$ cat config.mk
export PLATFORM = ihp-sg13g2
export DESIGN_NAME = waterfall_demux_shifter_flat
export DESIGN_NICKNAME = d
export VERILOG_FILES = /design/src/rtl/waterfall_pkg.sv /design/src/rtl/waterfall_demux_shifter_if.sv /design/src/rtl/tick_prescaler.sv /design/src/rtl/waterfall_demux_shifter.sv /design/src/flat_wrapper.sv
export SDC_FILE = /design/constraint.sdc
export NUM_CORES = 1
export LEC_CHECK = 0
export BUFFER_PORTS_ARGS = -buffer_cell sg13g2_buf_4
export CORE_UTILIZATION = 36
export DETAILED_ROUTE_END_ITERATION = 6
export GPL_TIMING_DRIVEN = 0
export HOLD_SLACK_MARGIN = 0.12
export PLACE_DENSITY = 0.62
export SETUP_SLACK_MARGIN = 0.15
export SLEW_MARGIN = 0
export SYNTH_ARGS = -nofsm -noshare
export SYNTH_HDL_FRONTEND = slang
export SYNTH_SLANG_ARGS = --single-unit
$ cat constraint.sdc
create_clock -name clk -period 1.63 [get_ports clk]
set_input_delay 0.2445 -clock clk [delete_from_list [all_inputs] [get_ports clk]]
set_output_delay 0.2445 -clock clk [all_outputs]
set_load 0.005 [all_outputs]
$ cat src/rtl/waterfall_pkg.sv
// waterfall_pkg: shared constants for the LED waterfall engine
//   DIR_*  : step direction encoding (left = toward MSB)
//   MODE_* : rotate or shift-with-reload
//   DEF_*  : default pattern width and seed; SIM_DIV is the short prescale used in simulation
package waterfall_pkg;
  localparam logic DIR_LEFT = 1'b0;
  localparam logic DIR_RIGHT = 1'b1;
  localparam logic MODE_ROT = 1'b0;
  localparam logic MODE_SHIFT = 1'b1;
  localparam int DEF_WIDTH = 8;
  localparam logic [7:0] DEF_SEED = 8'b0000_0001;
  localparam int SIM_DIV = 4;
endpackage

$ cat src/rtl/waterfall_demux_shifter_if.sv
// waterfall_demux_shifter_if: control inputs and LED/status outputs of the waterfall engine
//   en, dir, mode, load, load_val, bank_sel : controls driven by the master
//   led0, led1, pat, tick, lap              : registered outputs driven by the engine (slave)
interface waterfall_demux_shifter_if #(parameter int WIDTH = 8) ();
  logic en;
  logic dir;
  logic mode;
  logic load;
  logic [WIDTH-1:0] load_val;
  logic bank_sel;
  logic [WIDTH-1:0] led0;
  logic [WIDTH-1:0] led1;
  logic [WIDTH-1:0] pat;
  logic tick;
  logic lap;
  modport master (output en, dir, mode, load, load_val, bank_sel, input led0, led1, pat, tick, lap);
  modport slave (input en, dir, mode, load, load_val, bank_sel, output led0, led1, pat, tick, lap);
endinterface

$ cat src/rtl/tick_prescaler.sv
// tick_prescaler: divides clk by DIV into a one-cycle step strobe
//   clk, rst : clock and asynchronous active-high reset
//   en       : count enable; the count holds while low
//   clr      : synchronous clear, wins over counting and masks the strobe
//   tick     : high during the last cycle of each DIV-cycle period
module tick_prescaler #(
  parameter int DIV = 4
) (
  input  logic clk,
  input  logic rst,
  input  logic en,
  input  logic clr,
  output logic tick
);
  localparam int CW = $clog2(DIV);
  localparam logic [CW-1:0] LAST = CW'(DIV - 1);
  logic [CW-1:0] cnt;
  // Combinational so the consumer can act on the same edge it registers its own pulse.
  assign tick = en && !clr && cnt == LAST;
  always_ff @(posedge clk or posedge rst)
    if (rst) cnt <= '0;
    else if (clr) cnt <= '0;
    else if (en) cnt <= tick ? '0 : cnt + 1'b1;
endmodule

$ cat src/rtl/waterfall_demux_shifter.sv
// waterfall_demux_shifter: stepped LED pattern (rotate or shift-with-reload) demuxed onto two banks
//   clk, rst : clock and asynchronous active-high reset
//   bus      : slave side of waterfall_demux_shifter_if (controls in; led0/led1/pat/tick/lap out)
import waterfall_pkg::*;
module waterfall_demux_shifter #(
  parameter int WIDTH = DEF_WIDTH,
  parameter int DIV = 50_000_000,
  parameter logic [WIDTH-1:0] SEED = DEF_SEED
) (
  input logic clk,
  input logic rst,
  waterfall_demux_shifter_if.slave bus
);
  logic step;
  logic [WIDTH-1:0] pat_q, nxt, rot, sh, led0_q, led1_q;
  logic tick_q, lap_q;
  function automatic logic [WIDTH-1:0] rev(input logic [WIDTH-1:0] v);
    logic [WIDTH-1:0] r;
    for (int i = 0; i < WIDTH; i++) r[i] = v[WIDTH-1-i];
    return r;
  endfunction
  // load doubles as the prescaler clear, so a load both restarts the period and masks a coinciding step.
  tick_prescaler #(.DIV(DIV)) u_pre (
    .clk(clk),
    .rst(rst),
    .en(bus.en),
    .clr(bus.load),
    .tick(step)
  );
  // Shift mode refills from the end the pattern is moving away from, hence the reversed seed going right.
  always_comb begin
    rot = bus.dir == DIR_RIGHT ? {pat_q[0], pat_q[WIDTH-1:1]} : {pat_q[WIDTH-2:0], pat_q[WIDTH-1]};
    sh = bus.dir == DIR_RIGHT ? pat_q >> 1 : pat_q << 1;
    nxt = bus.mode == MODE_ROT ? rot : |sh ? sh : bus.dir == DIR_RIGHT ? rev(SEED) : SEED;
  end
  always_ff @(posedge clk or posedge rst)
    if (rst) begin
      pat_q <= SEED;
      led0_q <= '0;
      led1_q <= '0;
      tick_q <= 1'b0;
      lap_q <= 1'b0;
    end else begin
      tick_q <= step;
      lap_q <= step && nxt == SEED;
      if (bus.load) pat_q <= bus.load_val;
      else if (step) pat_q <= nxt;
      if (bus.en) begin
        led0_q <= bus.bank_sel ? '0 : pat_q;
        led1_q <= bus.bank_sel ? pat_q : '0;
      end
    end
  assign bus.pat = pat_q;
  assign bus.led0 = led0_q;
  assign bus.led1 = led1_q;
  assign bus.tick = tick_q;
  assign bus.lap = lap_q;
endmodule
$ cat src/flat_wrapper.sv
// flat-port wrapper written by rule: the top's interface ports become plain ports
module waterfall_demux_shifter_flat 
#(
  parameter int WIDTH = DEF_WIDTH,
  parameter int DIV = 50_000_000,
  parameter logic [WIDTH-1:0] SEED = DEF_SEED
)
  (clk, rst, bus_en, bus_dir, bus_mode, bus_load, bus_load_val, bus_bank_sel, bus_led0, bus_led1, bus_pat, bus_tick, bus_lap);
  waterfall_demux_shifter_if #(.WIDTH(WIDTH)) bus_i ();
  input logic clk;
  input logic rst;
  input wire logic [$bits(bus_i.en)-1:0] bus_en;
  input wire logic [$bits(bus_i.dir)-1:0] bus_dir;
  input wire logic [$bits(bus_i.mode)-1:0] bus_mode;
  input wire logic [$bits(bus_i.load)-1:0] bus_load;
  input wire logic [$bits(bus_i.load_val)-1:0] bus_load_val;
  input wire logic [$bits(bus_i.bank_sel)-1:0] bus_bank_sel;
  output wire logic [$bits(bus_i.led0)-1:0] bus_led0;
  output wire logic [$bits(bus_i.led1)-1:0] bus_led1;
  output wire logic [$bits(bus_i.pat)-1:0] bus_pat;
  output wire logic [$bits(bus_i.tick)-1:0] bus_tick;
  output wire logic [$bits(bus_i.lap)-1:0] bus_lap;
  assign bus_i.en = bus_en;
  assign bus_i.dir = bus_dir;
  assign bus_i.mode = bus_mode;
  assign bus_i.load = bus_load;
  assign bus_i.load_val = bus_load_val;
  assign bus_i.bank_sel = bus_bank_sel;
  assign bus_led0 = bus_i.led0;
  assign bus_led1 = bus_i.led1;
  assign bus_pat = bus_i.pat;
  assign bus_tick = bus_i.tick;
  assign bus_lap = bus_i.lap;
  waterfall_demux_shifter #(.WIDTH(WIDTH), .DIV(DIV), .SEED(SEED)) u_core (.clk(clk), .rst(rst), .bus(bus_i));
endmodule
* Yosys cells after proc, flatten, opt, wreduce, memory -nomap -nowiden *
Index checks and enable logic that the tools add are counted.

operators by class
  eq/ne operators = 2
  reduce and logical (&&, ||, !) cells = 7
  $add $sub $neg = 1
  mux-type cells = 12

operators by type and width
  cell                   number
  $mux 26                3
  $mux 8                 9
  $add 26x1->26 const B  1
  $eq 26x26->1 const B   1
  $eq 8x1->1 const B     1
  $reduce_or 8->1        1
  $reduce_bool 2->1      2
  $logic_and 1x1->1      3
  $logic_not 1->1        1

storage, ports and cells
  logic and storage cells = 28
  flip-flop bits (word level) = 52
  output and inout port bits = 26
  input port bits = 15

* Depth between registers and ports, before layout *
Gate-level depths: netlist of run 1.

  word-level depth = 6
  mapped depth = 8
  gate-level depth less buffers = 5

* Cells and area by module *
A second synthesis of run 1 with hierarchy kept.

second synthesis, totals
  cells, all modules = 302
  area, all modules = 4980.5 um2

by module, submodules not included
  module                   cells an instance  times used  area each (um2)  sequential area each (um2)
  tick_prescaler           158                1           2616.4           1273.7
  waterfall_demux_shifter  144                1           2364.2           1273.7

* Worst setup path before layout of run 1 *
OpenSTA, ideal clock, no wires.

  path type = register to register
  start = register u_core.u_pre.cnt[0]
  end = register u_core.pat_q[4] (netlist: u_core.bus.pat[4])
  cell stages (with the launch flop) = 7
  path slack = 0.212 ns
  arrival time = 1.296 ns
  library setup time = 0.122 ns
  path buffers = 1
  clock period less this slack = 1.418 ns
  required time = 1.508 ns
  cells stage by stage = dfrbpq_1 -> and3_1 -> buf_4 -> nand3_1 -> nor4_2 -> mux2_1 -> mux2_1

on the way
  cells in the longest elaborated chain, start to end = 3

RTL lines
  item                         line                           text
  start, declared              tick_prescaler.sv:17           logic [CW-1:0] cnt;
  start signal, assigned       tick_prescaler.sv:23           else if (en) cnt <= tick ? '0 : cnt + 1'b1;
  $eq 26x26->1                 tick_prescaler.sv:19           assign tick = en && !clr && cnt == LAST;
  $logic_and 1x1->1            tick_prescaler.sv:19
  $reduce_bool 2->1 (no line)  n/a
  end signal, assigned         waterfall_demux_shifter.sv:46  if (bus.load) pat_q <= bus.load_val;
  end signal, assigned         waterfall_demux_shifter.sv:47  else if (step) pat_q <= nxt;
  end, declared                waterfall_demux_shifter.sv:15  logic [WIDTH-1:0] pat_q, nxt, rot, sh, led0_q, led1_q;

Every way passes these cells.
A chain may end at the register's enable or synchronous reset.

* Final worst setup path of run 1 *
  start = register u_core.u_pre.cnt[23]
  end = register u_core.pat_q[2] (netlist: u_core.bus.pat[2])

Same word-level chain as after synthesis.

==> results.md, run 1 <==
- Synth-to-Final Area Change: 19.4%
- DR WL Metal4: 324 um
- CP required: 1.75 ns
- Largest net degree at the start of global routing: 9
- Max-fanout violation count: 0
- Hold_buf cts: 0
- Critical path, cell by cell: nand4_1 -> buf_2 -> or4_1 -> nor4_2 -> buf_8 -> mux2_1 -> mux2_1
- Max Cap Viol: 0
- Max_slew headroom: 90.4%
- CP max stage delay: 0.22 ns
- RSZ-0062 raised after global routing: true
- Most frequent cell after synthesis: dfrbpq_1
- Number of tap instances: 0
- Worst reg2reg setup slack: 0.25 ns
- Synth top area cells: dfrbpq_1 52%, mux2_1 6.6%, nor2_1 4.6%, nand2_1 4.4%, nand3_1 3.5%
- Synth Instances: 290
- Hpwl dp: 7220 um
- Startpoint Class: flip-flop
- Post-Syn Area: 4920 um2
- Worst hold slack: 0.191 ns
- Final hold vios: 0
- Power density over the cells: 435 nW/um2
- Worst-Margin Slew: 0.241 ns
- Final min period: 1.38 ns
- Worst-path clk slew: 0.05 ns
- Drc violations: 0
- DIE HEIGHT: 152 um
- Starting Density: 37.2%
- Layout Utilization: 44.4%
- Fillers: 811
- Core Area: 13200 um2
- Yosys reg bits: 52
- Synth cell count leaders: 52 x dfrbpq_1, 31 x nor2_1, 30 x nand2_1
- Crit Path Max Fanout: 8
- H-tree Lvls: 3
- Slew Viols, Final: 0
- Sink Count: 52
- ANT nets after route: 0
- Max Freq: 725 MHz
- Skew-Pair Late Insertion Delay: 0.24 ns
- Vias per cell: 6.21
- Antenna cell count: 0
- Share of cells above drive strength 1: 17.7%
- Lkg Pwr: 486 nW
- Synth unique cells: 33
- Iteration-0 DRC Markers: 172
- GP Congestion: 0.494
- DR WL/cell: 25.8 um
- Port bufs: 39
- Period utilization: 84.6%
- WP data arrival: 1.50 ns
- Peak VDD IR: 0.00739 V
- Total GRT Usage: 5.84%
- Cts bufs inserted: 9
- Die X: 152 um
- Buf/Inv on CP: 2
- Maximum clock path buffer count: 2
- Num ports: 41
- Status: completed
- CTS root buf: buf_4
- Fin cells: 368
- CP max stage cell: nor4_2
- Final Net Count: 381
- Critical Setup Path Class: reg -> reg
- Main synth FF type: dfrbpq_1
- Routed WL: 9500 um
- Wl on Metal2: 4800 um
- Std-Cell Rows: 30
- Drt first pass iters: 4
- Share of the synthesized area in the top cell type: 51.8%
- Mapped Nets: 305
- Inst Count DP: 349
- CP endpoint kind: flip-flop
- CTS tree: built
- Clock skew: 0.00539 ns
- Initial antenna violation count: 0
- Grt ovf: 0
- First-pass GRT wire length: 15400 um
- Sequential area share after synthesis: 51.8%
- Number of global-route vias before repair: 2328
- Mean Syn Cell Area: 17.0 um2
- # setup viols final: 0
- Metal3 WL: 4350 um
- Crit-path leading delay family: simple AND/OR/NAND/NOR gates
- Most used cell, CP: mux2_1
- Min-delay worst type: in -> reg
- Synth area leader: dfrbpq_1
- Die ar.: 23100 um2
- Routed vias: 2284
- Warnings from Yosys: 1
state kept, by name, indices dropped and copies added, names as in the netlist:
name,cells
u_core.u_pre.cnt,26
u_core.bus.led0,8
u_core.bus.led1,8
u_core.bus.pat,8
u_core.bus.lap,1
u_core.bus.tick,1
worst register-to-register path: cells and delay by family, from the launching register on:
family	cells	stage delay, ns
buf+inv	2	0.26
mux	2	0.28
flops	1	0.20
simple gates	3	0.53
placed cells by master (no fill, tap or decap), drive strengths merged:
cell / instances
a21o: 2
a21oi: 8
a221oi: 2
a22oi: 4
and2: 4
and3: 3
and4: 6
buf: 86
dfrbpq: 52
inv: 25
mux2: 18
nand2: 30
nand2b: 2
nand3: 19
nand3b: 1
nand4: 8
nor2: 31
nor2b: 6
nor3: 9
nor4: 8
o21ai: 19
or2: 2
or3: 2
or4: 2
xnor2: 11
xor2: 8
power breakdown:
group | total, mW | switching [mW] | internal [mW]
Clock | 0.497 | 0.286 | 0.211
Sequential | 1.83 | 0.0426 | 1.79
Combinational | 0.227 | 0.101 | 0.126
Total | 2.55 | 0.429 | 2.12
layer usage:
| metal | vias to the layer above | global-route usage [%] | part of all wire, % |
|---|---|---|---|
| Metal5 | - | 0 | 0.25 |
| Metal4 | 4 | 0 | 3.4 |
| Metal3 | 52 | 9.47 | 46 |
| Metal2 | 1033 | 14.5 | 51 |
| Metal1 | 1195 | - | - |
worst paths after layout:
kind	startpoint	end	depth (start not counted)
min in group asynchronous	rst	u_core.bus.pat[3]	3
setup reg to reg	u_core.u_pre.cnt[23]	u_core.bus.pat[2]	7
max in group asynchronous	rst	u_core.bus.pat[7]	4
setup / recovery	u_core.u_pre.cnt[23]	u_core.bus.pat[2]	7
hold reg to reg	u_core.bus.led1[1]	u_core.bus.led1[1]	2
hold / removal	bus_load_val[4]	u_core.bus.pat[4]	2
through the flow:
stage | setup TNS (ns) | total power [mW] | worst slack (ns) | area [um2]
2_1_floorplan | 0 | 1.95 | 0.212 | 4920
3_3_place_gp | -7.64 | 2.07 | -0.142 | 5490
3_5_place_dp | -0.544 | 2.08 | -0.0731 | 5630
4_1_cts | 0 | 2.57 | 0.170 | 5820
5_1_grt | 0 | 2.65 | 0.141 | 5880
6_report | 0 | 2.55 | 0.251 | 5880
cell type report:
cell class | count | area, um2 | area share [%]
flip-flops and latches | 52 | 2550 | 43.5
multi-input cells | 205 | 2160 | 36.8
repair buffers | 65 | 787 | 13.4
clock buffers | 9 | 131 | 2.22
inverters | 21 | 114 | 1.95
plain buffers | 12 | 103 | 1.76
clock inverters | 4 | 21.8 | 0.370
kinds of logic (layout without fill, tap and decap cells):
group           count (synthesis)  in the layout  share of synthesized area [%]
mux                            18             18                           6.63
xor+xnor                       19             19                           5.60
compound gates                 35             35                           6.96
simple gates                  133            133                           24.8
flops                          52             52                           51.8
buf+inv                        33            111                           4.28
timing repair:
action / CTS / global route
gates resized for setup: 3 / 8
endpoints found under the setup margin: 16 / 14
pin swaps: 1 / 0
setup buffers: 4 / 2
No activity file was read; power rests on OpenSTA's default activity.
==> run 2, diff against run 1 <==
==> constraint.sdc (replaced) <==
create_clock -name clk -period 1.4 [get_ports clk]
set_input_delay 0.21 -clock clk [delete_from_list [all_inputs] [get_ports clk]]
set_output_delay 0.21 -clock clk [all_outputs]
set_load 0.005 [all_outputs]
==> run 2 against run 1 <==
Effect of this change:
- clock-buffer cell count grew 3
- core utilization up 3.1 points
- final area grew 7.1%
- combinational power grew 25%
- critical path depth is 2 higher
- sequential cell count did not move
- clock power rose by 24%
- largest cell class unchanged
- highest routed layer is now Metal4
==> results.md, run 2 (synthesis results as in run 1) <==
- Leading cell type in the layout, fill and taps excluded: buf_1
- ANT nets after route: 0
- # setup viols final: 0
- Reg power frac: 70.3%
- Max Cap Viol: 0
- Skew-Pair Late Insertion Delay: 0.24 ns
- Max_slew headroom: 90.9%
- Std-Cell Rows: 30
- Maximum clock path buffer count: 2
- Grt ovf: 0
- Crit path from: u_core.u_pre.cnt[20]
- P_sw: 0.522 mW
- Max FFs per register: 26
- Max-fanout violation count: 0
- Hpwl dp: 7540 um
- First-pass GRT wire length: 16200 um
- Worst-Margin Slew: 0.229 ns
- CTS tree: built
- Drc violations: 0
- DR WL/cell: 25.5 um
- Sink Count: 52
- RSZ-0062 raised after global routing: true
- Power share of the combinational group: 9.4%
- Total Power: 3.03 mW
- CP endpoint kind: flip-flop
- Drt first pass iters: 4
- Final Net Count: 413
- Routed vias: 2438
- Num ports: 41
- Final min period: 1.37 ns
- Min-delay worst type: in -> reg
- Fin cells: 403
- Sw Ratio: 17.2%
- DIE HEIGHT: 152 um
- Largest net degree at the start of global routing: 9
- Hold path start: bus_load_val[4]
- Synth-to-Final Area Change: 27.8%
- Setup TNS: 0 ns
- P_int: 2.50 mW
- Port bufs: 39
- Antenna cell count: 0
- Routed WL: 10300 um
- Die X: 152 um
- Cts bufs inserted: 9
- Final hold vios: 0
- Power density over the cells: 481 nW/um2
- Setup WS post-layout: 0.0323 ns
- Clock skew: 0.0119 ns
- CP max stage cell: or4_1
- Buf/Inv on CP: 4
- WP data arrival: 1.50 ns
- Crit-path leading delay family: simple AND/OR/NAND/NOR gates
- Iteration-0 DRC Markers: 132
- Inst Count DP: 348
- Status: completed
- Number of tap instances: 0
- Clock group share of total power: 20.3%
- Most frequent cells in the layout: 61 x buf_1, 48 x buf_4, 40 x dfrbpq_1
- H-tree Lvls: 3
- Number of global-route vias before repair: 2377
- Reg-to-Reg Start: u_core.u_pre.cnt[20]
- Share of cells above drive strength 1: 22.1%
- Slew Viols, Final: 0
- Largest Register: u_core.u_pre.cnt
- CP required: 1.53 ns
- Most used cell, CP: buf_8
- Die ar.: 23100 um2
- Period utilization: 97.7%
- Core Area: 13200 um2
- Total GRT Usage: 6.15%
- CTS root buf: buf_4
- GP Congestion: 0.509
- Pre-CTS WS: -0.257 ns
- Peak VDD IR: 0.00526 V
- Initial antenna violation count: 0
- Fillers: 791
- Startpoint Class: flip-flop
- Critical path, cell by cell: nand4_1 -> or4_1 -> buf_1 -> or4_2 -> buf_8 -> nand2b_1 -> buf_2 -> buf_8 -> nor2_1
- Crit Path Max Fanout: 8
- Vias per cell: 6.05
- Critical Setup Path Class: reg -> reg
- Max Freq: 731 MHz
- Worst-path clk slew: 0.05 ns
- CP max stage delay: 0.24 ns
- Lkg Pwr: 467 nW
- Starting Density: 37.2%
==> run 2: area by class of cell <==
class                      count  area (um2)  share of cell area (%)
buffer                        12         122                    1.93
clock buffer                  12         152                    2.42
clock inverter                 4        21.8                   0.346
inverter                      21         116                    1.85
multi-input combinational    205        2220                    35.3
sequential                    52        2570                    40.8
timing repair buffer          97        1090                    17.3
==> run 2: per-layer routing <==
layer   up-vias  GRT usage (%)  wire length [um]
Metal5        -              0                 0
Metal2     1124           15.2              5340
Metal3       44           10.0              4690
Metal4        0              0               256
Metal1     1270              -                 -
==> run 2: what timing repair did <==
item                                    in CTS  in global routing
resized for setup                           28                  8
endpoints found under the hold margin        0                  2
pin swaps                                   21                  9
endpoints found under the setup margin      23                 24
hold buffers                                 0                  2
cloned                                       0                  0
setup buffers                               30                  7
==> run 2: power groups by stage <==
stage / registers, mW / clock network (mW) / logic, mW
floorplan: 2.14 / 0 / 0.122
finish: 2.13 / 0.615 / 0.283
CTS: 2.13 / 0.629 / 0.284
global route: 2.13 / 0.697 / 0.313
global placement: 2.16 / 0 / 0.255
detailed placement: 2.16 / 0 / 0.271
==> run 2: worst paths after layout <==
path | end | slack [ns] | cells after the start
min | u_core.bus.pat[4] | 0.16 | 2
max | u_core.u_pre.cnt[25] | 0.03 | 9
min reg2reg | u_core.bus.led1[4] | 0.30 | 2
max in group asynchronous | u_core.bus.led1[6] | 0.67 | 4
min in group asynchronous | u_core.u_pre.cnt[22] | 0.37 | 3
max reg2reg | u_core.u_pre.cnt[25] | 0.03 | 9
==> run 2: metrics by stage <==
step	utilization [%]	area, um2	hold slack (ns)
after floorplan	-	4940	0.276
after global placement	41.6	5500	0.280
after detailed placement	42.7	5640	0.284
after CTS	46.6	6160	0.138
after global routing	47.6	6290	0.123
final	47.6	6290	0.161
==> run 3, diff against run 2 <==
--- a/config.mk
+++ b/config.mk
@@ -15,4 +15,5 @@
 export SLEW_MARGIN = 0
 export SYNTH_ARGS = -nofsm -noshare
 export SYNTH_HDL_FRONTEND = slang
+export SYNTH_HIERARCHICAL = 1
 export SYNTH_SLANG_ARGS = --single-unit
==> run 3 against run 2 <==
Effect of this change:
- the run now ends with setup timing unresolved
- power is 0.62% lower
- register-to-register slack got worse by 0.08 ns
- via count grew 3.0%
- sequential share of layout area fell by 1.1 points
- critical path depth is 2 higher
- critical endpoint is now u_core/u_pre/cnt[7]
- highest routed layer is now Metal5
==> results.md, run 3 <==
- Largest net degree at the start of global routing: 9
- Skew-Pair Late Insertion Delay: 0.24 ns
- Worst-path clk slew: 0.06 ns
- FF-to-FF End: u_core/u_pre/cnt[7]
- Num ports: 41
- Share of the synthesized area in the top cell type: 51.1%
- Synth-to-Final Area Change: 30.1%
- Fin cells: 418
- Synth unique cells: 32
- Critical Setup Path Class: reg -> reg
- CP endpoint kind: flip-flop
- Main combinational cell family by area after synthesis: simple AND/OR/NAND/NOR gates
- Number of tap instances: 0
- DR WL/cell: 25.4 um
- Share of cells above drive strength 1: 23.2%
- H-tree Lvls: 3
- Metal3 usage: 9.83%
- CP required: 1.51 ns
- Main synth FF type: dfrbpq_1
- Routed vias: 2512
- Crit Path Max Fanout: 5
- Warnings from Yosys: 5
- Busiest layer in global routing: Metal2
- Crit path to: u_core/u_pre/cnt[7]
- Simple-gate area share of the yosys netlist: 29.3%
- Synth Instances: 302
- ANT nets after route: 0
- Startpoint Class: flip-flop
- Slew Viols, Final: 0
- Mean Syn Cell Area: 16.5 um2
- Power density over the cells: 464 nW/um2
- Setup WS post-layout: -0.0477 ns
- Antenna cell count: 0
- Final Net Count: 428
- Post-synthesis xor/xnor area fraction: 6.12%
- Max_slew headroom: 89.1%
- Maximum clock path buffer count: 2
- Drt first pass iters: 4
- Post-route cell area: 6480 um2
- Max Freq: 691 MHz
- Total Power: 3.01 mW
- Grt Metal2 use: 16.1%
- Period utilization: 103%
- Peak VDD IR: 0.0102 V
- Clock skew: 0.00994 ns
- Drc violations: 0
- Std-Cell Rows: 30
- Initial antenna violation count: 0
- Lkg Pwr: 463 nW
- Worst-Margin Slew: 0.273 ns
- Grt ovf: 0
- First-pass GRT wire length: 16800 um
- WP data arrival: 1.56 ns
- Largest Register: u_core/u_pre/cnt
- Pre-CTS WS: -0.224 ns
- Die ar.: 23300 um2
- Max Cap Viol: 0
- RSZ-0062 raised after global routing: true
- Total GRT Usage: 6.29%
- Reg-to-Reg Start: u_core/u_pre/cnt[17]
- Vias per cell: 6.01
- Complex-gate fraction of the synthesized area: 7.58%
- Layout Utilization: 48.8%
- Starting Density: 37.5%
- Synth cell count leaders: 52 x dfrbpq_1, 32 x nor2_1, 24 x nand2_1, 24 x nand3_1, 24 x o21ai_1
- GP Congestion: 0.500
- Hpwl dp: 7440 um
- Worst reg2reg setup slack: -0.05 ns
- Number of global-route vias before repair: 2574
- Most frequent cells in the layout: 58 x buf_1, 51 x buf_4, 38 x dfrbpq_1
- Inst Count DP: 362
- Synth area leader: dfrbpq_1
- Most frequent cell after synthesis: dfrbpq_1
- Post-Syn Area: 4980 um2
- CTS root buf: buf_4
- Min-delay worst type: in -> reg
- Yosys reg bits: 52
- R2R depth: 11
- Routed WL: 10600 um
- Failing checks: setup timing
- Final hold vios: 0
- Setup TNS: -0.0691 ns
- Sequential area share after synthesis: 51.1%
- Max-fanout violation count: 0
- Sink Count: 52
- Crit path from: u_core/u_pre/cnt[17]
- DIE HEIGHT: 153 um
- Metal4 track demand over resource: 0%
- Synth top area cells: dfrbpq_1 51%, nor2_1 4.7%, nand3_1 4.4%, o21ai_1 4.4%, nand2_1 3.5%
- Core Area: 13300 um2
- Port bufs: 39
- Final min period: 1.45 ns
- Placed Area: 5710 um2
- CTS tree: built
- Multiplexer area fraction after synthesis: 1.46%
- Max FFs per register: 26
- Die X: 153 um
- Cts bufs inserted: 9
- Worst hold slack: 0.158 ns
- Iteration-0 DRC Markers: 162
- Mapped Nets: 317
- Leading cell type in the layout, fill and taps excluded: buf_1
- # setup viols final: 2
- Status: complete, but fails checks
[run 3: cell count changes after synthesis, moves of 5 or more]
| cell | delta |
|---|---|
| nand4_1 | +8 |
| nand3_1 | +5 |
| o21ai_1 | +5 |
| inv_1 | -6 |
| nand2b_1 | +13 |
| mux2_1 | -14 |
| nand2_1 | -6 |
[run 3: per-layer routing]
metal	routed length, um	share of wire (%)
Metal5	80	0.75
Metal2	5750	54
Metal4	232	2.2
Metal3	4570	43
[run 3: area by class of cell]
class | instances | area, um2
plain buffers | 14 | 174
clock buffers | 12 | 152
clock inverters | 4 | 21.8
fillers | 781 | 6800
inverters | 15 | 81.6
multi-input cells | 221 | 2280
flip-flops and latches | 52 | 2570
repair buffers | 100 | 1200
[run 3: timing repair]
item	CTS	global route
pin swaps	11	20
resized for setup	19	23
hold buffers	2	2
hold endpoints to repair	2	2
setup buffers	23	13
endpoints found under the setup margin	22	25
gates cloned	0	0
[run 3: worst min-delay path by stage]
stage / from / endpoint / slack (ns) / cells past startpoint
floorplan: u_core/bus.led0[1] / u_core/bus.led0[1] / 0.28 / 2
global placement: u_core/bus.led0[4] / u_core/bus.led0[4] / 0.28 / 2
detailed placement: u_core/bus.led1[4] / u_core/bus.led1[4] / 0.28 / 2
CTS: bus_load_val[4] / u_core/bus.pat[4] / 0.12 / 3
global route: bus_load_val[1] / u_core/bus.pat[1] / 0.13 / 2
finish: bus_load_val[1] / u_core/bus.pat[1] / 0.16 / 2
[run 3: kinds of logic after synthesis]
family                    Yosys count
xor gates and xnor gates           21
AOI/OAI and AO/OA                  39
buffers and inverters              29
DFF                                52
muxes                               4
and+or+nand+nor                   157
[run 3: power breakdown]
part	internal, mW	total, mW	switching [mW]
clock	0.270	0.606	0.336
sequential	2.08	2.12	0.0424
combinational	0.148	0.281	0.133
[run 3: critical path, cell delays in order (launching register included)]
cell and delay (ns):
dfrbpq_1 0.24, inv_1 0.08, nor4_1 0.21, nand3_1 0.20
buf_1 0.11, buf_1 0.07, buf_1 0.07, buf_1 0.07
buf_1 0.06, buf_1 0.06, o21ai_1 0.09, a21oi_1 0.08
